The PDK used here is ASAP7 with modified .lib files: the timing, capacitance and power values were changed, while the .lef, .gds and wire RC files are unchanged. All results below are for the modified .lib, and differ from what the original PDK gives.

[src/rtl/uart_imem_loader_pkg.sv]
// uart_imem_loader_pkg
//   Shared constants for the UART instruction-memory loader: RX FSM state
//   encoding, 8N1 framing constants and the baud divisor computation.
package uart_imem_loader_pkg;

    // RX FSM encoding
    localparam logic [1:0] RX_IDLE  = 2'd0;
    localparam logic [1:0] RX_START = 2'd1;
    localparam logic [1:0] RX_DATA  = 2'd2;
    localparam logic [1:0] RX_STOP  = 2'd3;

    localparam int DATA_BITS = 8;

    // Clocks per UART bit, rounded to nearest.
    function automatic int calc_div(input int clk_hz, input int baud);
        return (clk_hz + baud / 2) / baud;
    endfunction

endpackage

[src/rtl/uart_rx_byte.sv]
// uart_rx_byte
//   8N1 UART byte receiver with a 2-FF input synchroniser.
//   Ports:
//     clk, rst     system clock, async active-low reset
//     rx           raw UART line (asynchronous)
//     enable       synchronised load-mode level; gates new start bits only
//     rx_byte      last received byte (LSB first on the wire)
//     byte_valid   1-cycle pulse at the stop-bit sample when stop = 1
//     byte_err     1-cycle pulse at the stop-bit sample when stop = 0
//     busy         FSM not idle
module uart_rx_byte
    import uart_imem_loader_pkg::*;
#(
    parameter int CLK_HZ = 50_000_000,
    parameter int BAUD   = 115_200
) (
    input  logic       clk,
    input  logic       rst,
    input  logic       rx,
    input  logic       enable,
    output logic [7:0] rx_byte,
    output logic       byte_valid,
    output logic       byte_err,
    output logic       busy
);
    localparam int DIV   = calc_div(CLK_HZ, BAUD);
    localparam int CNT_W = (DIV > 1) ? $clog2(DIV) : 1;
    localparam logic [CNT_W-1:0] FULL_CNT = CNT_W'(DIV - 1);
    localparam logic [CNT_W-1:0] HALF_CNT = CNT_W'(DIV / 2 - 1);
    localparam logic [CNT_W-1:0] CNT_ONE  = CNT_W'(1);

    logic             rx_meta, rx_s, rx_q;
    logic [1:0]       state;
    logic [CNT_W-1:0] cnt;
    logic [2:0]       bit_idx;
    logic             tick;

    // Start state samples at half a bit to land mid-bit for the rest.
    assign tick       = (cnt == ((state == RX_START) ? HALF_CNT : FULL_CNT));
    // Combinational so the word strobe can follow the stop sample by one clk.
    assign byte_valid = (state == RX_STOP) && tick && rx_s;
    assign byte_err   = (state == RX_STOP) && tick && !rx_s;
    assign busy       = (state != RX_IDLE);

    always_ff @(posedge clk or negedge rst) begin
        if (!rst) begin
            rx_meta <= 1'b1;
            rx_s    <= 1'b1;
            rx_q    <= 1'b1;
        end else begin
            rx_meta <= rx;
            rx_s    <= rx_meta;
            rx_q    <= rx_s;
        end
    end

    always_ff @(posedge clk or negedge rst) begin
        if (!rst) begin
            state   <= RX_IDLE;
            cnt     <= '0;
            bit_idx <= '0;
            rx_byte <= '0;
        end else begin
            case (state)
                RX_IDLE: begin
                    cnt <= '0;
                    if (enable && rx_q && !rx_s) state <= RX_START;
                end
                RX_START: begin
                    if (tick) begin
                        cnt     <= '0;
                        bit_idx <= '0;
                        // High at mid start bit means a glitch: drop silently.
                        state   <= rx_s ? RX_IDLE : RX_DATA;
                    end else begin
                        cnt <= cnt + CNT_ONE;
                    end
                end
                RX_DATA: begin
                    if (tick) begin
                        cnt     <= '0;
                        rx_byte <= {rx_s, rx_byte[7:1]};
                        bit_idx <= bit_idx + 3'd1;
                        if (bit_idx == 3'(DATA_BITS - 1)) state <= RX_STOP;
                    end else begin
                        cnt <= cnt + CNT_ONE;
                    end
                end
                default: begin // RX_STOP
                    if (tick) begin
                        cnt   <= '0;
                        state <= RX_IDLE;
                    end else begin
                        cnt <= cnt + CNT_ONE;
                    end
                end
            endcase
        end
    end

endmodule

[src/rtl/uart_imem_loader.sv]
// uart_imem_loader
//   Receives bytes over UART, packs them little-endian into 32-bit words and
//   writes them to sequential instruction-memory addresses while holding the
//   CPU in reset.
//   Ports:
//     clk, rst     system clock, async active-low reset
//     rx           raw UART line
//     load_en      load-mode request level (switch)
//     we           one-cycle write strobe per completed word
//     waddr        word address of the current write
//     wdata        assembled word
//     cpu_hold     processor reset request
//     word_cnt     words written this session
//     frame_err    sticky: a byte had a bad stop bit
//     full         sticky: last address has been written
module uart_imem_loader
    import uart_imem_loader_pkg::*;
#(
    parameter int CLK_HZ = 50_000_000,
    parameter int BAUD   = 115_200,
    parameter int ADDR_W = 6
) (
    input  logic              clk,
    input  logic              rst,
    input  logic              rx,
    input  logic              load_en,
    output logic              we,
    output logic [ADDR_W-1:0] waddr,
    output logic [31:0]       wdata,
    output logic              cpu_hold,
    output logic [ADDR_W:0]   word_cnt,
    output logic              frame_err,
    output logic              full
);
    localparam logic [ADDR_W-1:0] LAST_ADDR = '1;
    localparam logic [ADDR_W-1:0] ADDR_ONE  = ADDR_W'(1);
    localparam logic [ADDR_W:0]   CNT_ONE   = (ADDR_W + 1)'(1);

    logic       load_meta, load_s, load_q, load_rise;
    logic [7:0] rx_byte;
    logic       byte_valid, byte_err, busy;
    logic [1:0] byte_idx;
    logic       word_done;

    assign load_rise = load_s && !load_q;
    // we doubles as the pending-write flag so hold outlives the strobe.
    assign cpu_hold  = load_s || busy || we;

    uart_rx_byte #(.CLK_HZ(CLK_HZ), .BAUD(BAUD)) u_rx (
        .clk        (clk),
        .rst        (rst),
        .rx         (rx),
        .enable     (load_s),
        .rx_byte    (rx_byte),
        .byte_valid (byte_valid),
        .byte_err   (byte_err),
        .busy       (busy)
    );

    always_ff @(posedge clk or negedge rst) begin
        if (!rst) begin
            load_meta <= 1'b0;
            load_s    <= 1'b0;
            load_q    <= 1'b0;
        end else begin
            load_meta <= load_en;
            load_s    <= load_meta;
            load_q    <= load_s;
        end
    end

    always_ff @(posedge clk or negedge rst) begin
        if (!rst) begin
            we        <= 1'b0;
            word_done <= 1'b0;
            waddr     <= '0;
            wdata     <= '0;
            word_cnt  <= '0;
            frame_err <= 1'b0;
            full      <= 1'b0;
            byte_idx  <= '0;
        end else begin
            we        <= 1'b0;
            word_done <= 1'b0;
            if (load_rise) begin
                waddr     <= '0;
                word_cnt  <= '0;
                byte_idx  <= '0;
                frame_err <= 1'b0;
                full      <= 1'b0;
            end else begin
                if (byte_err) begin
                    frame_err <= 1'b1;
                    byte_idx  <= '0;
                end else if (byte_valid) begin
                    wdata[{byte_idx, 3'b000} +: 8] <= rx_byte;
                    if (byte_idx == 2'd3) begin
                        word_done <= 1'b1;
                        // Once full, words are still received but not written.
                        we        <= !full;
                    end else begin
                        byte_idx <= byte_idx + 2'd1;
                    end
                end
                if (word_done) begin
                    byte_idx <= '0;
                    if (we) begin
                        word_cnt <= word_cnt + CNT_ONE;
                        if (waddr == LAST_ADDR) full  <= 1'b1;
                        else                    waddr <= waddr + ADDR_ONE;
                    end
                end
            end
        end
    end

endmodule

[config.mk]
export PLATFORM = asap7
export DESIGN_NAME = uart_imem_loader
export DESIGN_NICKNAME = d
export VERILOG_FILES = /design/src/rtl/uart_imem_loader_pkg.sv /design/src/rtl/uart_rx_byte.sv /design/src/rtl/uart_imem_loader.sv
export SDC_FILE = /design/constraint.sdc
export NUM_CORES = 1
export LEC_CHECK = 0
export BC_NLDM_LIB_FILES = /design/modified/asap7sc7p5t_AO_RVT_FF_nldm_211120.lib /design/modified/asap7sc7p5t_INVBUF_RVT_FF_nldm_220122.lib /design/modified/asap7sc7p5t_OA_RVT_FF_nldm_211120.lib /design/modified/asap7sc7p5t_SIMPLE_RVT_FF_nldm_211120.lib /design/modified/asap7sc7p5t_SEQ_RVT_FF_nldm_220123.lib
export BUFFER_PORTS_ARGS = -buffer_cell BUFx2_ASAP7_75t_R
export CELL_PAD_IN_SITES_DETAIL_PLACEMENT = 0
export CELL_PAD_IN_SITES_GLOBAL_PLACEMENT = 1
export CORE_UTILIZATION = 51
export CORNER = BC
export CTS_CLUSTER_SIZE = 30
export DETAILED_ROUTE_END_ITERATION = 7
export PLACE_DENSITY = 0.88
export SETUP_SLACK_MARGIN = 50.0
export SYNTH_ARGS = -nofsm -noshare
export SYNTH_HDL_FRONTEND = slang
export SYNTH_HIERARCHICAL = 1
export SYNTH_MINIMUM_KEEP_SIZE = 0
export SYNTH_SLANG_ARGS = --single-unit
[constraint.sdc]
# times in ps, capacitances in fF
create_clock -name clk -period 515 [get_ports clk]
set_clock_uncertainty 15 [all_clocks]
set_input_delay 103 -clock clk [delete_from_list [all_inputs] [get_ports clk]]
set_output_delay 103 -clock clk [all_outputs]
set_load 3 [all_outputs]
[asap7_excerpts/config.mk]
# Excerpt of asap7/config.mk
# The design's config.mk overrides what is set with ?=.
export DONT_USE_CELLS          = *x1p*_ASAP7* *xp*_ASAP7*
export DONT_USE_CELLS          += SDF* ICG*
export IO_PLACER_H             ?= M4
export IO_PLACER_V             ?= M5
export MIN_ROUTING_LAYER       ?= M2
export MIN_CLK_ROUTING_LAYER   ?= M4
export MAX_ROUTING_LAYER       ?= M7
[asap7_excerpts/tech.lef]
# Excerpt of asap7/lef/asap7_tech_1x_201209.lef
LAYER M1
  TYPE ROUTING ;
  DIRECTION VERTICAL ;
  PITCH 0.036 ;
  WIDTH 0.018 ;
END M1
LAYER M2
  TYPE ROUTING ;
  DIRECTION HORIZONTAL ;
  WIDTH 0.018 ;
  PITCH 0.045 0.036 ;
END M2
LAYER M3
  TYPE ROUTING ;
  DIRECTION VERTICAL ;
  PITCH 0.036 ;
  WIDTH 0.018 ;
END M3
LAYER M4
  TYPE ROUTING ;
  DIRECTION HORIZONTAL ;
  PITCH 0.048 ;
  WIDTH 0.024 ;
END M4
LAYER M5
  TYPE ROUTING ;
  DIRECTION VERTICAL ;
  PITCH 0.048 ;
  WIDTH 0.024 ;
END M5
LAYER M6
  TYPE ROUTING ;
  DIRECTION HORIZONTAL ;
  PITCH 0.064 ;
  WIDTH 0.032 ;
END M6
LAYER M7
  TYPE ROUTING ;
  DIRECTION VERTICAL ;
  PITCH 0.064 ;
  WIDTH 0.032 ;
  TYPE ROUTING ;
  DIRECTION VERTICAL ;
END M7
# Excerpt of asap7/lef/asap7sc7p5t_28_R_1x_220121a.lef
SITE asap7sc7p5t
  CLASS CORE ;
  SIZE 0.054 BY 0.270 ;
END asap7sc7p5t
[asap7_excerpts/setRC.tcl]
# Excerpt of asap7/setRC.tcl
# Resistance in kohm and capacitance in fF, per um of wire. Final timing uses extracted values instead.
set_layer_rc -layer M2 -resistance 4.62311E-02 -capacitance 1.84542E-01
set_layer_rc -layer M3 -resistance 3.63251E-02 -capacitance 1.53955E-01
set_layer_rc -layer M4 -resistance 2.03083E-02 -capacitance 1.89434E-01
set_layer_rc -layer M5 -resistance 1.93005E-02 -capacitance 1.71593E-01
set_layer_rc -layer M6 -resistance 1.18619E-02 -capacitance 1.76146E-01
set_layer_rc -layer M7 -resistance 1.25311E-02 -capacitance 1.47030E-01
set_wire_rc -signal -resistance 3.23151E-02 -capacitance 1.73323E-01
set_wire_rc -clock -resistance 5.13971E-02 -capacitance 1.44549E-01
[asap7_excerpts/modified/cells.lib]
/* modified .lib: these are not the original PDK's values */
/* Excerpt of the modified library that the flow read. It holds, for a selection of cell families,
   the type with the most instances after synthesis (run 1). It also covers part of the worst setup
   path after layout (run 1). Some of that path's arcs have their delay table, with only the index
   points near the path's slews and loads. Further tables are examples, with their first few index
   points only. Units and nominal conditions, the same in each file, are given once. Everything else
   is left out. */
/* /design/modified/asap7sc7p5t_AO_RVT_FF_nldm_211120.lib (modified) */
library (asap7sc7p5t_AO_RVT_FF_nldm_211120) {
  delay_model : table_lookup;
  capacitive_load_unit (1,ff);
  leakage_power_unit : "1pW";
  time_unit : "1ps";
  voltage_unit : "1V";
  nom_voltage : 0.77;
  lu_table_template (delay_template_7x7_x1) {
    variable_1 : input_net_transition;
    variable_2 : total_output_net_capacitance;
  }
  power_lut_template (power_template_7x7_x1) {
    variable_1 : input_transition_time;
    variable_2 : total_output_net_capacitance;
  }
  cell (AO21x1_ASAP7_75t_R) {
    area : 0.08748;
    leakage_power () {
      value : 55.7703;
    }
    pin (Y) {
      direction : output;
      function : "(A1 * A2) + (B)";
      timing () {
        related_pin : "A2";
        timing_sense : positive_unate;
        timing_type : combinational;
        cell_rise (delay_template_7x7_x1) {
          index_1 ("20, 40, 80, 160");
          index_2 ("0.72, 1.44");
          values ( \
            "14.9867, 17.1701", \
            "17.5241, 19.6951", \
            "20.9543, 23.1654", \
            "25.188, 27.5694" \
          );
        }
      }
      internal_power () {
        related_pin : "B";
        when : "(!A1 * !A2)";
        rise_power (power_template_7x7_x1) {
          index_1 ("5, 10, 20");
          index_2 ("0.72, 1.44");
          values ( \
            "0.186844, 0.195635", \
            "0.177873, 0.185106", \
            "0.17262, 0.179177" \
          );
        }
      }
    }
    pin (A1) {
      direction : input;
      capacitance : 0.77501;
    }
    pin (A2) {
      direction : input;
      capacitance : 0.792716;
    }
    pin (B) {
      direction : input;
      capacitance : 0.793079;
    }
  }
}
/* /design/modified/asap7sc7p5t_INVBUF_RVT_FF_nldm_220122.lib (modified) */
library (asap7sc7p5t_INVBUF_RVT_FF_nldm_211120) {
  lu_table_template (delay_template_7x7_x1) {
    variable_1 : input_net_transition;
    variable_2 : total_output_net_capacitance;
  }
  power_lut_template (power_template_7x7_x1) {
    variable_1 : input_transition_time;
    variable_2 : total_output_net_capacitance;
  }
  cell (BUFx6f_ASAP7_75t_R) {
    area : 0.1458;
    leakage_power () {
      value : 109.591;
    }
    pin (Y) {
      direction : output;
      function : "A";
      timing () {
        related_pin : "A";
        timing_sense : positive_unate;
        timing_type : combinational;
        cell_rise (delay_template_7x7_x1) {
          index_1 ("5, 10, 20");
          index_2 ("2.88, 5.76, 11.52");
          values ( \
            "10.1734, 11.7193, 14.3924", \
            "11.6072, 13.1452, 15.7951", \
            "13.9143, 15.4701, 18.1315" \
          );
        }
      }
    }
    pin (A) {
      direction : input;
      capacitance : 1.58646;
    }
  }
  cell (INVx1_ASAP7_75t_R) {
    area : 0.04374;
    leakage_power () {
      value : 17.6127;
    }
    pin (Y) {
      direction : output;
      function : "!A";
      timing () {
        related_pin : "A";
        timing_sense : negative_unate;
        timing_type : combinational;
        cell_fall (delay_template_7x7_x1) {
          index_1 ("10, 20");
          index_2 ("0.72, 1.44, 2.88");
          values ( \
            "4.61014, 6.19063, 8.86837", \
            "5.80429, 7.92496, 11.1999" \
          );
        }
      }
      internal_power () {
        related_pin : "A";
        rise_power (power_template_7x7_x1) {
          index_1 ("5, 10");
          index_2 ("0.72, 1.44, 2.88");
          values ( \
            "0.151431, 0.15596, 0.159676", \
            "0.145802, 0.148527, 0.151286" \
          );
        }
      }
    }
    pin (A) {
      direction : input;
      capacitance : 0.642693;
    }
  }
}
/* /design/modified/asap7sc7p5t_OA_RVT_FF_nldm_211120.lib (modified) */
library (asap7sc7p5t_OA_RVT_FF_nldm_211120) {
  lu_table_template (delay_template_7x7_x1) {
    variable_1 : input_net_transition;
    variable_2 : total_output_net_capacitance;
  }
  cell (OA21x2_ASAP7_75t_R) {
    area : 0.10206;
    leakage_power () {
      value : 61.5644;
    }
    pin (Y) {
      direction : output;
      function : "(A1 * B) + (A2 * B)";
      timing () {
        related_pin : "A1";
        timing_sense : positive_unate;
        timing_type : combinational;
        cell_rise (delay_template_7x7_x1) {
          index_1 ("5, 10");
          index_2 ("1.44, 2.88, 5.76");
          values ( \
            "12.3085, 14.3, 17.7112", \
            "13.4586, 15.4506, 18.8592" \
          );
        }
      }
    }
    pin (A1) {
      direction : input;
      capacitance : 0.612173;
    }
    pin (A2) {
      direction : input;
      capacitance : 0.642005;
    }
    pin (B) {
      direction : input;
      capacitance : 0.629958;
    }
  }
}
/* /design/modified/asap7sc7p5t_SIMPLE_RVT_FF_nldm_211120.lib (modified) */
library (asap7sc7p5t_SIMPLE_RVT_FF_nldm_250407) {
  lu_table_template (delay_template_7x7) {
    variable_1 : input_net_transition;
    variable_2 : total_output_net_capacitance;
  }
  cell (AND3x1_ASAP7_75t_R) {
    area : 0.08748;
    cell_leakage_power : 26.4377;
    leakage_power () {
      value : 26.4377;
    }
    pin (Y) {
      direction : output;
      function : "(A * B * C)";
    }
    pin (A) {
      direction : input;
      capacitance : 0.627189;
    }
    pin (B) {
      direction : input;
      capacitance : 0.587949;
    }
    pin (C) {
      direction : input;
      capacitance : 0.6196;
    }
  }
  cell (AND4x1_ASAP7_75t_R) {
    area : 0.10206;
    pin (Y) {
      direction : output;
      function : "(A * B * C * D)";
      timing () {
        related_pin : "B";
        timing_sense : positive_unate;
        timing_type : combinational;
        cell_rise (delay_template_7x7) {
          index_1 ("20, 40, 80, 160");
          index_2 ("0.72, 1.44, 2.88");
          values ( \
            "20.4308, 22.9649, 27.2173", \
            "23.1608, 25.7679, 30.1117", \
            "27.2444, 29.9088, 34.2943", \
            "33.2845, 36.0617, 40.5579" \
          );
        }
      }
    }
    pin (A) {
      direction : input;
      capacitance : 0.631286;
    }
    pin (B) {
      direction : input;
      capacitance : 0.589305;
    }
    pin (C) {
      direction : input;
      capacitance : 0.587627;
    }
    pin (D) {
      direction : input;
      capacitance : 0.604854;
    }
  }
  cell (AND4x2_ASAP7_75t_R) {
    area : 0.11664;
    pin (Y) {
      direction : output;
      function : "(A * B * C * D)";
      timing () {
        related_pin : "C";
        timing_sense : positive_unate;
        timing_type : combinational;
        cell_rise (delay_template_7x7) {
          index_1 ("10, 20");
          index_2 ("1.44, 2.88");
          values ( \
            "23.5517, 26.4308", \
            "24.8268, 27.7035" \
          );
        }
      }
    }
    pin (A) {
      direction : input;
      capacitance : 0.630574;
    }
    pin (B) {
      direction : input;
      capacitance : 0.589096;
    }
    pin (C) {
      direction : input;
      capacitance : 0.586912;
    }
    pin (D) {
      direction : input;
      capacitance : 0.603934;
    }
  }
  cell (NAND2x1_ASAP7_75t_R) {
    area : 0.08748;
    cell_leakage_power : 29.2091;
    leakage_power () {
      value : 29.2091;
    }
    pin (Y) {
      direction : output;
      function : "(!A) + (!B)";
      timing () {
        related_pin : "A";
        timing_sense : negative_unate;
        timing_type : combinational;
        cell_rise (delay_template_7x7) {
          index_1 ("40, 80, 160");
          index_2 ("2.88, 5.76, 11.52, 23.04");
          values ( \
            "16.6694, 22.4383, 32.6531, 52.9889", \
            "22.5503, 30.0939, 42.0653, 62.4958", \
            "31.1481, 41.0218, 56.8571, 81.198" \
          );
        }
      }
    }
    pin (A) {
      direction : input;
      capacitance : 1.13293;
    }
    pin (B) {
      direction : input;
      capacitance : 1.13458;
    }
  }
  cell (NOR2x1_ASAP7_75t_R) {
    area : 0.08748;
    cell_leakage_power : 36.2396;
    leakage_power () {
      value : 36.2396;
    }
    pin (Y) {
      direction : output;
      function : "(!A * !B)";
      timing () {
        related_pin : "A";
        timing_sense : negative_unate;
        timing_type : combinational;
        cell_rise (delay_template_7x7) {
          index_1 ("5, 10");
          index_2 ("0.72, 1.44, 2.88");
          values ( \
            "6.38392, 8.16131, 11.6376", \
            "7.53061, 9.36473, 12.8585" \
          );
        }
      }
    }
    pin (A) {
      direction : input;
      capacitance : 1.38359;
    }
    pin (B) {
      direction : input;
      capacitance : 1.40232;
    }
  }
  cell (OR3x1_ASAP7_75t_R) {
    area : 0.08748;
    cell_leakage_power : 42.956;
    leakage_power () {
      value : 42.956;
    }
    pin (Y) {
      direction : output;
      function : "(A) + (B) + (C)";
      timing () {
        related_pin : "A";
        timing_sense : positive_unate;
        timing_type : combinational;
        cell_rise (delay_template_7x7) {
          index_1 ("5, 10, 20");
          index_2 ("0.72, 1.44, 2.88");
          values ( \
            "6.89002, 8.32561, 11.0164", \
            "7.86062, 9.29803, 11.994", \
            "9.18638, 10.6445, 13.3774" \
          );
        }
      }
    }
    pin (A) {
      direction : input;
      capacitance : 0.751749;
    }
    pin (B) {
      direction : input;
      capacitance : 0.705165;
    }
    pin (C) {
      direction : input;
      capacitance : 0.743208;
    }
  }
  cell (TIEHIx1_ASAP7_75t_R) {
    area : 0.04374;
    cell_leakage_power : 0.484314;
    leakage_power () {
      value : 0.484314;
    }
    pin (H) {
      direction : output;
      function : "1";
    }
  }
  cell (XNOR2x2_ASAP7_75t_R) {
    area : 0.16038;
    cell_leakage_power : 111.143;
    leakage_power () {
      value : 111.143;
    }
    pin (Y) {
      direction : output;
      function : "(A * B) + (!A * !B)";
      timing () {
        related_pin : "A";
        timing_sense : non_unate;
        timing_type : combinational;
        cell_rise (delay_template_7x7) {
          index_1 ("5, 10");
          index_2 ("1.44, 2.88");
          values ( \
            "20.9427, 23.2327", \
            "22.1096, 24.4051" \
          );
        }
      }
    }
    pin (A) {
      direction : input;
      capacitance : 1.29869;
    }
    pin (B) {
      direction : input;
      capacitance : 1.21721;
    }
  }
}
/* /design/modified/asap7sc7p5t_SEQ_RVT_FF_nldm_220123.lib (modified) */
library (asap7sc7p5t_SEQ_RVT_FF_nldm_220123) {
  lu_table_template (delay_template_7x7) {
    variable_1 : input_net_transition;
    variable_2 : total_output_net_capacitance;
  }
  power_lut_template (passive_power_template_7x1) {
    variable_1 : input_transition_time;
  }
  cell (DFFASRHQNx1_ASAP7_75t_R) {
    area : 0.37908;
    leakage_power () {
      value : 87.7087;
    }
    pin (QN) {
      direction : output;
      function : "IQN";
      timing () {
        related_pin : "CLK";
        timing_sense : non_unate;
        timing_type : rising_edge;
        cell_fall (delay_template_7x7) {
          index_1 ("10, 20, 40, 80");
          index_2 ("2.88, 5.76, 11.52");
          values ( \
            "44.9139, 53.8702, 68.3179", \
            "47.5222, 56.4789, 70.9241", \
            "51.3701, 60.3341, 74.7882", \
            "56.4961, 65.456, 79.9255" \
          );
        }
      }
    }
    pin (CLK) {
      direction : input;
      capacitance : 0.508184;
      internal_power () {
        when : "(!D * !RESETN * !SETN * !QN)";
        rise_power (passive_power_template_7x1) {
          index_1 ("5, 10");
          values ( \
            "0.34788, 0.342846" \
          );
        }
      }
    }
    pin (D) {
      direction : input;
      capacitance : 0.629663;
    }
    pin (RESETN) {
      direction : input;
      capacitance : 0.810938;
    }
    pin (SETN) {
      direction : input;
      capacitance : 1.1761;
    }
    ff (IQN,IQNN) {
      clear : "!SETN";
      clocked_on : "CLK";
      next_state : "!D";
      preset : "!RESETN";
    }
  }
}
(results with the modified .lib)
## After elaboration in Yosys (flattened, before gate mapping)

Cells that the tools add are included.
W data, S select, Z words.

| word-level totals | value |
|---|---|
| output and inout port bits | 49 |
| register bits | 79 |
| logic and storage cells | 109 |
| bits of input ports | 4 |

| operators by class | value |
|---|---|
| multiplexer cells | 40 |
| shifts and indexed selects | 2 |
| add/subtract/negate cells | 6 |
| bitwise operators | 2 |
| eq/ne operators | 13 |
| reduce and logical (&&, ||, !) cells | 28 |

Operators with widths:

| cell | count |
|---|---|
| $bwmux W32 | 1 |
| $shift A8 B7 Y32 const A | 1 |
| $shiftx A8 B7 Y32 | 1 |
| $mux W9 | 3 |
| $mux W6 | 4 |
| $mux W2 | 11 |
| $mux W7 | 3 |
| $mux W1 | 14 |
| $reduce_bool A2 Y1 | 7 |
| $reduce_and A3 Y1 | 4 |
| $add A9 B1 Y9 const B | 1 |
| $eq A9 B9 Y1 | 1 |
| $ne A2 B1 Y1 const B | 4 |
| $add A7 B1 Y7 const B | 1 |
| $neg A5 Y7 | 1 |
| $add A6 B1 Y6 const B | 1 |
| $eq A2 B2 Y1 const B | 3 |
| $eq A6 B6 Y1 const B | 1 |
| $logic_and A1 B1 Y1 | 6 |
| $mux W3 | 2 |
| $pmux W2 S3 | 1 |
| $pmux W3 S2 | 1 |
| $reduce_and A2 Y1 | 3 |
| $reduce_and A5 Y1 | 1 |
| other kinds (11) | 15 |

## Logic depth before layout (Yosys ltp)

Gate-level depths: netlist (run 1).

| logic depth | value |
|---|---|
| depth in word-level cells | 9 |
| depth in mapped cells | 11 |

## By module

Netlist (run 1), hierarchy kept.

Modules (own cells, without submodules):

| module | area an instance (µm²) | cells each | seq. area each (µm²) | times used |
|---|---|---|---|---|
| uart_imem_loader | 36.625 | 242 | 20.470 | 1 |
| uart_rx_byte | 18.619 | 126 | 9.477 | 1 |

## Least setup slack after synthesis (run 1)

OpenSTA, ideal clock, no wires.

| path | value |
|---|---|
| path kind | reg2reg |
| from | register u_rx.state[0] |
| to | register wdata[25] |
| cell stages (with the launch flop) | 12 |
| required time | 486.4 ps |
| period minus slack after synthesis | 262.0 ps |
| data arrival time | 233.4 ps |
| buffers on the path | 3 |
| path slack | 253.0 ps |
| cell sequence | DFFASRHQNx1 -> INVx3 -> AND4x2 -> AO22x2 -> BUFx6f -> AND4x1 -> INVx1 -> OA211x2 -> BUFx6f -> BUFx6f -> AOI21x1 -> AO21x2 |

| on the way | value |
|---|---|
| word-level cells in the longest chain between the ends | 7 |
| elaborated cells between the ends (all ways) | 9 |
| classes of those cells | eq/ne (3); mux (1); bitwise (1); reduce/logical (4) |

RTL lines:

| element | line | source |
|---|---|---|
| start, declared | uart_rx_byte.sv:33 | `logic [1:0] state;` |
| start signal, assigned | uart_rx_byte.sv:74 | `state <= rx_s ? RX_IDLE : RX_DATA;` |
| $eq A2 B1 Y1 | uart_rx_byte.sv:39 | `assign tick = (cnt == ((state == RX_START) ? HALF_CNT : FULL_CNT));` |
| $mux W9 | uart_rx_byte.sv:39 |  |
| $eq A9 B9 Y1 | uart_rx_byte.sv:39 |  |
| $logic_and A1 B1 Y1 (*) (2 in a row) | uart_rx_byte.sv:42 | `assign byte_err = (state == RX_STOP) && tick && !rx_s;` |
| named net byte_err | uart_imem_loader.sv:41 | `logic byte_valid, byte_err, busy;` |
| $not A1 Y1 (no line) (*) | n/a |  |
| $reduce_and A3 Y1 (no line) (*) | n/a |  |
| end signal, assigned by index | uart_imem_loader.sv:96 | `wdata[{byte_idx, 3'b000} +: 8] <= rx_byte;` |
| end, declared | uart_imem_loader.sv:29 | `output logic [31:0] wdata,` |

Mark *: on every way through the listed nets, which the timed path passes. The rest lies on a longest branch.
A chain may end at the register's enable or synchronous reset.

## Worst setup path in the final report (run 1)

| path | value |
|---|---|
| from | register u_rx.state[0] |
| to | register wdata[5] |

The elaborated chain is that of the path after synthesis.

## Cells and area after synthesis (run 1), for the excerpt's cell types

Cells by type:

| cell type | count | total area (µm²) |
|---|---|---|
| DFFASRHQNx1 | 79 | 29.947 |
| INVx1 | 77 | 3.368 |
| AO21x1 | 34 | 2.974 |
| AND3x1 | 26 | 2.274 |
| OR3x1 | 16 | 1.400 |
| OA21x2 | 14 | 1.429 |
| NAND2x1 | 14 | 1.225 |
| AND4x2 | 5 | 0.583 |
| BUFx6f | 4 | 0.583 |
| NOR2x1 | 4 | 0.350 |
| XNOR2x2 | 3 | 0.481 |
| AND4x1 | 3 | 0.306 |
| TIEHIx1 | 2 | 0.087 |
| other types (22) | 87 | 10.235 |
| all cells | 368 | 55.244 |

## Cell delays on the worst setup path of the routed design (run 1)

With extracted wires. A load is pins plus wire; the timer also models wire resistance, so a delay can differ from the table's value at that load.

| launch | value |
|---|---|
| path kind | reg2reg |
| clock arrival at the launching flip-flop | 43.5 ps |

Arc by arc:

| cell type | pins | edges | input wire delay (ps) | input slew (ps) | load capacitance (fF) | cell delay (ps) |
|---|---|---|---|---|---|---|
| DFFASRHQNx1 | CLK->QN | rise->fall | 0.0 | 24.8 | 7.13 | 60.5 |
| INVx3 | A->Y | fall->rise | 0.6 | 45.4 | 4.11 | 11.9 |
| AND4x2 | C->Y | rise->rise | 0.4 | 15.2 | 2.44 | 26.1 |
| AO22x2 | B2->Y | rise->rise | 0.1 | 13.9 | 14.45 | 33.0 |
| AND4x1 | B->Y | rise->rise | 4.6 | 49.7 | 1.41 | 26.6 |
| INVx1 | A->Y | rise->fall | 0.1 | 13.4 | 1.18 | 6.1 |
| OA211x2 | B->Y | fall->fall | 0.1 | 7.3 | 51.38 | 59.4 |
| NAND2x1 | A->Y | fall->rise | 15.2 | 125.3 | 6.86 | 38.8 |
| AO21x1 | A2->Y | rise->rise | 0.4 | 47.6 | 0.67 | 18.0 |

| at the end point | value |
|---|---|
| data arrival time | 345.4 ps |
| required time | 531.3 ps |
| path slack | 185.8 ps |

(results with the modified .lib)
==> results of run 1 <==
-- worst min path at each step --
stage | startpoint | endpoint
floorplan | load_meta | load_s
global placement | u_rx/rx_meta | u_rx/rx_s
detailed placement | u_rx/rx_meta | u_rx/rx_s
CTS | u_rx/rx_meta | u_rx/rx_s
global route | load_meta | load_s
finish | u_rx/rx_meta | u_rx/rx_s
-- synth_stat cells (3+ instances only) --
cell,number,area [µm²]
DFFASRHQNx1,79,29.95
INVx1,77,3.368
AO21x1,34,2.974
AND3x1,26,2.274
AOI21x1,26,3.033
OR3x1,16,1.400
NAND2x1,14,1.225
OA21x2,14,1.429
AO21x2,9,0.9185
AND2x2,7,0.6124
OAI21x1,6,0.6998
AND4x2,5,0.5832
OA211x2,5,0.5832
AND2x4,4,0.5832
AND5x1,4,0.4666
BUFx6f,4,0.5832
NOR2x1,4,0.3499
OR4x1,4,0.4082
AND4x1,3,0.3062
BUFx2,3,0.2187
OR2x2,3,0.2624
XNOR2x2,3,0.4811
-- routing by layer --
layer	global-route usage, %	up-vias	share of wire, %
M1	-	1382	-
M2	18.33	2029	38
M3	14.46	188	49
M4	2.553	31	9.9
M5	3.048	0	3.3
M6	0	0	0
M7	0	-	0
-- sequential cells by signal (all words and copies together), names as in the netlist, 2 cells and up --
signal and count:
wdata 32, u_rx/cnt 9, u_rx/rx_byte 8, word_cnt 7
waddr 6, u_rx/bit_idx 3, byte_idx 2, u_rx/state 2
-- report_power, final --
part	switching (mW)	internal [mW]	leakage, nW	total, mW
logic	0.0240	0.0196	11.3	0.0436
registers	0.0116	0.149	3.69	0.160
clock network	0.0797	0.107	0.520	0.187
-- layout make-up --
cell class                 count  area [µm²]
fill                         580       41.74
sequential                    79       29.95
multi-input combinational    197       20.15
timing repair buffer          52       3.791
tie                           79       3.455
inverter                      78       3.441
tap                           76       2.216
clock buffer                  15       1.589
clock inverter                 1     0.04374
-- cell families (layout without fill, tap and decap cells) --
logic type | after synthesis | in the layout | synth area share, %
compound gates | 99 | 99 | 18.90
simple gates | 92 | 92 | 15.81
buf+inv | 90 | 146 | 9.158
flops | 79 | 79 | 54.21
xor+xnor | 6 | 6 | 1.768
other cells | 2 | 79 | 0.1584
==> flow_summary.yaml, run 1 <==
run_status:
  status: "finished clean"
route:
  drc: 0
  routed_wl_um: 921
  routed-via-count: 3630
  m2_length_um: 350
  antenna_left: 0
  wl_m4_um: 91
  dr.first_iter.drc_count: 99
  wl_m3_um: 449
  wire_per_inst_um: 1.596
  dr.pass1.iters: 3
  avgViaCountPerCell: 6.291
final_layout:
  finalNetCount: 500
  area_growth_pct: 17.00
  post-route-util_pct: 60.76
  layout_common_cells: "DFFASRHQNx1 (79), TIEHIx1 (79), INVx1 (78)"
  diodes: 0
  instances_no_fill: 577
  fin_area_um2: 64.63
  drive_gt1_share_pct: 24.55
synthesis:
  yosysWarnings: 33
  syn_inst: 368
  synthArstFlopShare_pct: 100.0
  synth_flop_cell: "DFFASRHQNx1"
  yosys.cell_types.count: 35
  yosysSeqAreaShare_pct: 54.21
  ys_ff_latch: 79
  syn_area_um2: 55.24
  avgSynthCellArea_um2: 0.1501
clocking:
  cts_tree: "built"
  cts_buffers: 9
  cts_root_buf: "BUFx2"
  clk_pin_slew_ps: 26
  htreeDepth: 3
  cts_setup_buffers: 0
  ctsHoldBuffers: 0
  clk_latency_ps: 44
  ctsResizeCount: 0
  clockBufferDepth: 2
  clock_sinks: 79
placement:
  placed_cells_incl_taps: 561
  io_buffers: 52
  dpl_cell_area_um2: 63.00
  place_hpwl_um: 660.4
  dp_slack_ps: 197.4
  gp_congestion: 0.5381
setup_path:
  cp_slowest_cell: "DFFASRHQNx1"
  r2r_cells: 8
  cp-startpoint: "u_rx/state[0]"
  startpoint_type: "register"
  critical_path_cell_count: 8
  path_cells: "INVx3, AND4x2, AO22x2, AND4x1, INVx1, OA211x2, NAND2x1, AO21x1"
  end_kind: "register"
  cpPeakStageDelay_ps: 61
  cp-endpoint: "wdata[5]"
  r2r-start: "u_rx/state[0]"
  critical_path_required_ps: 531
  cp_top_family: "compound AO/OA/AOI/OAI gates"
  regToRegSetupSlack_ps: 186
  r2r_end: "wdata[5]"
  arrival_ps: 345
  path_class: "register to register"
  critPathMaxFanout: 37
  crit_buf_inv: 2
global_route:
  grtUsageTotal_pct: 7.722
  grt_pass1_wl_um: 1550
  grt_pass1_vias: 3331
  grt_max_degree: 80
  overflow: 0
floorplanning:
  start_util_pct: 51.93
  rows: 38
  dieArea_um2: 153.9
  pin_count: 53
  dieWidth_um: 12.41
  die_y_um: 12.41
  core_um2: 106.4
sta:
  period_share_pct: 63.91
  period_needed_ps: 329.2
  fmaxAchievable_mhz: 3038
  relSlewSlack_pct: 19.12
  slew_violations: 0
  holdWs_ps: 13.69
  fin_tns_setup_ps: 0
  tightestPinTransition_ps: 258.8
  hold_violations: 0
  setup_slack_ps: 185.8
  setup_viol: 0
  grt_setup_unrepaired: "false"
power:
  powerDensity_nw_per_um2: 6042
  peakVddDrop_v: 0.003063
  p_leak_nw: 15.51
  p_total_mw: 0.3905
hold_path:
  worst_hold_path_type: "register to register"
  hold_path_depth: 1
flow_run:
  maxCapViolCount: 0
Note: power is estimated with default switching activity, not from simulation.
==> run 2, diff against run 1 <==
Settings changed: CORE_UTILIZATION 51 to 43, PLACE_DENSITY 0.88 to 0.79.
Clock period 515 ps to 280 ps, I/O delays scaled along.
(results with the modified .lib)
==> flow_summary.yaml, run 2 (same netlist as run 1, synthesis figures left out) <==
placement:
  dp_slack_ps: 22.40
  place_hpwl_um: 704
  placed_cells_incl_taps: 576
  io_buffers: 52
  gp_congestion: 0.5176
final_layout:
  largest_register: "wdata"
  largest_reg_flops: 32
  top_regs: "wdata: 32 flops, u_rx/cnt: 9 flops, u_rx/rx_byte: 8 flops"
  n_fill_cell: 680
  instances_no_fill: 608
  drive_gt1_share_pct: 28.71
  area_growth_pct: 21.93
  finalNetCount: 525
  layout_common_cells: "DFFASRHQNx1 (79), TIEHIx1 (79), INVx1 (78)"
  diodes: 0
sta:
  fin_tns_setup_ps: 0
  grt_setup_unrepaired: "true"
  setup_viol: 0
  fmaxAchievable_mhz: 4269
  relSlewSlack_pct: 75.43
  period_needed_ps: 234.2
  slew_violations: 0
  setup_slack_ps: 45.76
  period_share_pct: 83.66
  tightestPinTransition_ps: 78.64
  hold_violations: 0
global_route:
  grtUsageTotal_pct: 7.148
  overflow: 0
  grt_max_degree: 42
  grt_pass1_wl_um: 1642
  grt_pass1_vias: 3449
setup_path:
  arrival_ps: 251
  critPathMaxFanout: 8
  end_kind: "register"
  path_class: "register to register"
  startpoint_type: "register"
  critical_path_required_ps: 297
route:
  avgViaCountPerCell: 6.112
  drc: 0
  dr.first_iter.drc_count: 97
  wire_per_inst_um: 1.671
  dr.pass1.iters: 3
  wl_m3_um: 509
  routed_wl_um: 1016
  m2_length_um: 408
  antenna_left: 0
  wl_m4_um: 69
  routed-via-count: 3716
clocking:
  clk_latency_ps: 44
  clock_sinks: 79
  cts_buffers: 9
  htreeDepth: 3
  cts_tree: "built"
  clk_pin_slew_ps: 17
  clockBufferDepth: 2
  cts_root_buf: "BUFx4"
floorplanning:
  dieWidth_um: 13.33
  die_y_um: 13.33
  dieArea_um2: 177.8
  rows: 41
  core_um2: 124.9
  pin_count: 53
  start_util_pct: 44.22
power:
  p_sw_mw: 0.2227
  switching_share_pct: 31.92
  combPwrFrac_pct: 14.7
  powerDensity_nw_per_um2: 10360
  p_leak_nw: 16.92
  seqPwrFrac_pct: 41.7
  peakVddDrop_v: 0.004663
  intPower_mw: 0.4749
  clkPwrFrac_pct: 43.6
flow_run:
  maxCapViolCount: 0
hold_path:
  worst_hold_path_type: "input pin to register"
run_status:
  status: "finished clean"
==> run 2: changes by cell type in the layout (fill, tap and decap cells not counted), sizes merged <==
cell | before | now
INV | 79 | 84
BUF | 67 | 86
OA211 | 5 | 6
==> run 2: area by class of cell <==
| class | count | area, µm² | area share, % |
|---|---|---|---|
| sequential | 79 | 29.95 | 44.46 |
| multi-input combinational | 198 | 20.40 | 30.28 |
| timing repair buffer | 76 | 6.240 | 9.264 |
| tie | 79 | 3.455 | 5.130 |
| inverter | 78 | 3.441 | 5.108 |
| tap | 82 | 2.391 | 3.550 |
| clock buffer | 10 | 1.064 | 1.580 |
| clock inverter | 6 | 0.4228 | 0.6277 |
==> run 2: path summary, 6_finish.rpt <==
check	cells after the start	endpoint	startpoint	slack, ps
hold reg to reg	1	load_s	load_meta	11
hold / removal	2	load_meta	load_en	6
min in group asynchronous	2	wdata[5]	rst	8
setup / recovery	9	wdata[27]	u_rx/cnt[3]	46
setup reg to reg	9	wdata[27]	u_rx/cnt[3]	46
max in group asynchronous	2	u_rx/rx_meta	rst	202
==> run 2: worst max-delay path, cell delays in order (launching register included) <==
cell	delay, ps
DFFASRHQNx1	49
INVx1	8
AND3x1	20
AO22x2	21
AND4x1	22
INVx1	7
OA211x2	32
BUFx6f	22
AOI21x1	9
AO21x2	13
==> run 2: per-layer routing <==
layer | vias up | global-route usage, % | part of all wire, %
M1 | 1435 | - | -
M2 | 2078 | 16.58 | 40
M3 | 166 | 14.06 | 50
M4 | 37 | 1.947 | 6.8
M5 | 0 | 2.713 | 2.9
M6 | 0 | 0 | 0
M7 | - | 0 | 0
==> run 2: power groups by stage <==
stage,registers (mW),clock network (mW),logic [mW]
floorplan,0.301,0,0.0674
global placement,0.297,0,0.0967
detailed placement,0.298,0,0.0972
CTS,0.290,0.307,0.102
global route,0.291,0.319,0.108
finish,0.291,0.304,0.103
==> run 2: what timing repair did <==
item / CTS / global route
gates cloned: 3 / 0
setup buffers: 7 / 4
hold endpoints to repair: 2 / 0
pin swaps: 4 / 2
setup endpoints to repair: 33 / 33
hold buffers: 2 / 0
resized for setup: 13 / 1
==> run 2: stage by stage <==
step           util, %  hold slack, ps  power, mW  cell area, µm²
2_1_floorplan        -           12.43     0.3688           58.84
3_3_place_gp     51.24           12.62     0.3938           64.02
3_5_place_dp     51.24           12.74     0.3947           64.02
4_1_cts          53.59           4.303     0.7002           66.95
5_1_grt          53.92           3.104     0.7180           67.36
6_report         53.92           5.716     0.6976           67.36
==> run 3, diff against run 2 <==
Settings changed: ABC_AREA set to 1, CORE_UTILIZATION 43 to 47, PLACE_DENSITY 0.79 to 0.82.
Clock period 280 ps to 220 ps, I/O delays scaled along.
(results with the modified .lib)
==> flow_summary.yaml, run 3 <==
final_layout:
  largest_register: "wdata"
  post-route-util_pct: 65.71
  final_common_cell: "BUFx3"
  area_growth_pct: 35.79
  top_regs: "wdata: 32 flops, u_rx/cnt: 9 flops, u_rx/rx_byte: 8 flops"
  largest_reg_flops: 32
  diodes: 0
  layout_common_cells: "BUFx3 (122), INVx1 (89), NAND2x1 (82)"
  drive_gt1_share_pct: 41.73
  finalNetCount: 670
synthesis:
  synth.most_common_cell: "INVx1"
  synth_area_leaders: "DFFASRHQNx1 (50%), NAND2x1 (14%), INVx1 (7.3%), OA21x2 (5.4%), OAI21x1 (4.2%)"
  synth_top_area_share_pct: 49.53
  synth_top_area_cell: "DFFASRHQNx1"
  ys_ff_latch: 79
  synthTopCellsByCount: "INVx1 (101), NAND2x1 (98), DFFASRHQNx1 (79)"
  syn_inst: 433
  synthArstFlopShare_pct: 100.0
  yosysWarnings: 33
  yosys.cell_types.count: 29
  avgSynthCellArea_um2: 0.1396
  yosysSeqAreaShare_pct: 49.53
  synth_flop_cell: "DFFASRHQNx1"
  syn_area_um2: 60.46
setup_path:
  cpPeakStageDelay_ps: 49
  critPathMaxFanout: 8
  path_cells: "INVx2, NAND2x1, INVx1, NAND2x1, OAI21x1, NAND3x1, OR4x2, INVx3, NAND2x2, OR4x1, BUFx6f, NAND2x1, OA21x2"
  startpoint_type: "register"
  cp_top_family: "simple AND/OR/NAND/NOR gates"
  cp_slowest_cell: "DFFASRHQNx1"
  critical_path_required_ps: 236
  path_class: "register to register"
  end_kind: "register"
  crit_buf_inv: 4
  arrival_ps: 226
  timing.critical_path.mode_cell: "NAND2x1"
floorplanning:
  start_util_pct: 48.40
  die_y_um: 13.34
  dieWidth_um: 13.34
  dieArea_um2: 178.0
  rows: 41
  core_um2: 124.9
  pin_count: 53
sta:
  setup_slack_ps: 10.37
  setup_viol: 0
  hold_violations: 0
  tightestPinTransition_ps: 85.27
  period_share_pct: 95.29
  relSlewSlack_pct: 73.35
  fmaxAchievable_mhz: 4770
  grt_setup_unrepaired: "true"
  period_needed_ps: 209.6
  slew_violations: 0
route:
  routed_wl_um: 1087
  antenna_left: 0
  avgViaCountPerCell: 5.535
  routed-via-count: 4168
  wire_per_inst_um: 1.444
  dr.pass1.iters: 3
  drc: 0
  dr.first_iter.drc_count: 88
clocking:
  cts_buffers: 9
  clockBufferDepth: 2
  cts_tree: "built"
  htreeDepth: 3
  clk_pin_slew_ps: 18
  clk_latency_ps: 45
  clock_sinks: 79
  cts_root_buf: "BUFx4"
global_route:
  overflow: 0
  grt_pass1_wl_um: 1760
  grt_max_degree: 30
  grtUsageTotal_pct: 7.570
  grt_pass1_vias: 3952
run_status:
  status: "finished clean"
placement:
  dp_slack_ps: 7.829
  place_hpwl_um: 751.3
  io_buffers: 52
  gp_congestion: 0.5123
power:
  p_leak_nw: 24.20
  peakVddDrop_v: 0.006776
  powerDensity_nw_per_um2: 14850
hold_path:
  worst_hold_path_type: "input pin to register"
flow_run:
  maxCapViolCount: 0
[run 3: final timing paths]
path	startpoint	endpoint	slack (ps)	cells past startpoint
worst min-delay path	rx	u_rx/rx_meta	3	3
worst max-delay path	u_rx/cnt[5]	wdata[29]	10	13
worst min register to register	load_meta	load_s	11	1
min in group asynchronous	rst	wdata[6]	3	2
max in group asynchronous	rst	waddr[3]	130	3
worst max register to register	u_rx/cnt[5]	wdata[29]	10	13
[run 3: timing repair]
item	CTS	global route
hold buffers	5	0
gates cloned	4	1
endpoints found under the setup margin	79	106
setup buffers	45	31
hold endpoints to repair	16	0
resized for setup	35	48
pin swaps	24	18
[run 3: metal layers]
metal  track usage, %  routed length, µm  vias up
M1                  -                  -     1681
M2              15.97                395     2276
M3              16.20                580      171
M4              2.193                 81       40
M5              2.667                 29        0
M6                  0                  0        0
M7                  0                  0        -
[run 3: power breakdown]
| group | leakage (nW) | total, mW | switching [mW] | internal [mW] |
|---|---|---|---|---|
| registers | 3.68 | 0.366 | 0.0163 | 0.350 |
| logic | 20.0 | 0.431 | 0.223 | 0.208 |
| clock network | 0.547 | 0.421 | 0.197 | 0.224 |
[run 3: cell type report]
class | count | area [µm²]
Tap cell | 82 | 2.391
Clock inverter | 5 | 0.3791
Timing Repair Buffer | 155 | 14.32
Inverter | 116 | 5.686
Clock buffer | 11 | 1.239
Fill cell | 664 | 42.84
Tie cell | 79 | 3.455
Multi-Input combinational cell | 226 | 24.68
Sequential cell | 79 | 29.95
[run 3: stage by stage]
stage | std cells | hold WS (ps) | instance area, µm² | setup TNS [ps] | power [mW]
6_report | 753 | 2.563 | 82.10 | 0 | 1.219
5_1_grt | 753 | 0.001152 | 82.10 | 0 | 1.256
4_1_cts | 721 | 1.927 | 77.90 | 0 | 1.146
3_5_place_dp | 651 | 12.94 | 70.57 | 0 | 0.6488
3_3_place_gp | 651 | 12.65 | 70.57 | 0 | 0.6477
2_1_floorplan | 510 | 5.014 | 64.56 | -68.72 | 0.5767
[run 3: tightest hold or removal path: stages]
cell and delay, ps:
BUFx2 9, BUFx2 11, BUFx2 11
[run 3: logic make-up after synthesis]
family,Yosys count,synth area share [%]
compound gates,62,11.19
other cells,2,0.1447
xor+xnor,6,1.592
flops,79,49.53
buf+inv,127,12.18
simple gates,157,25.37
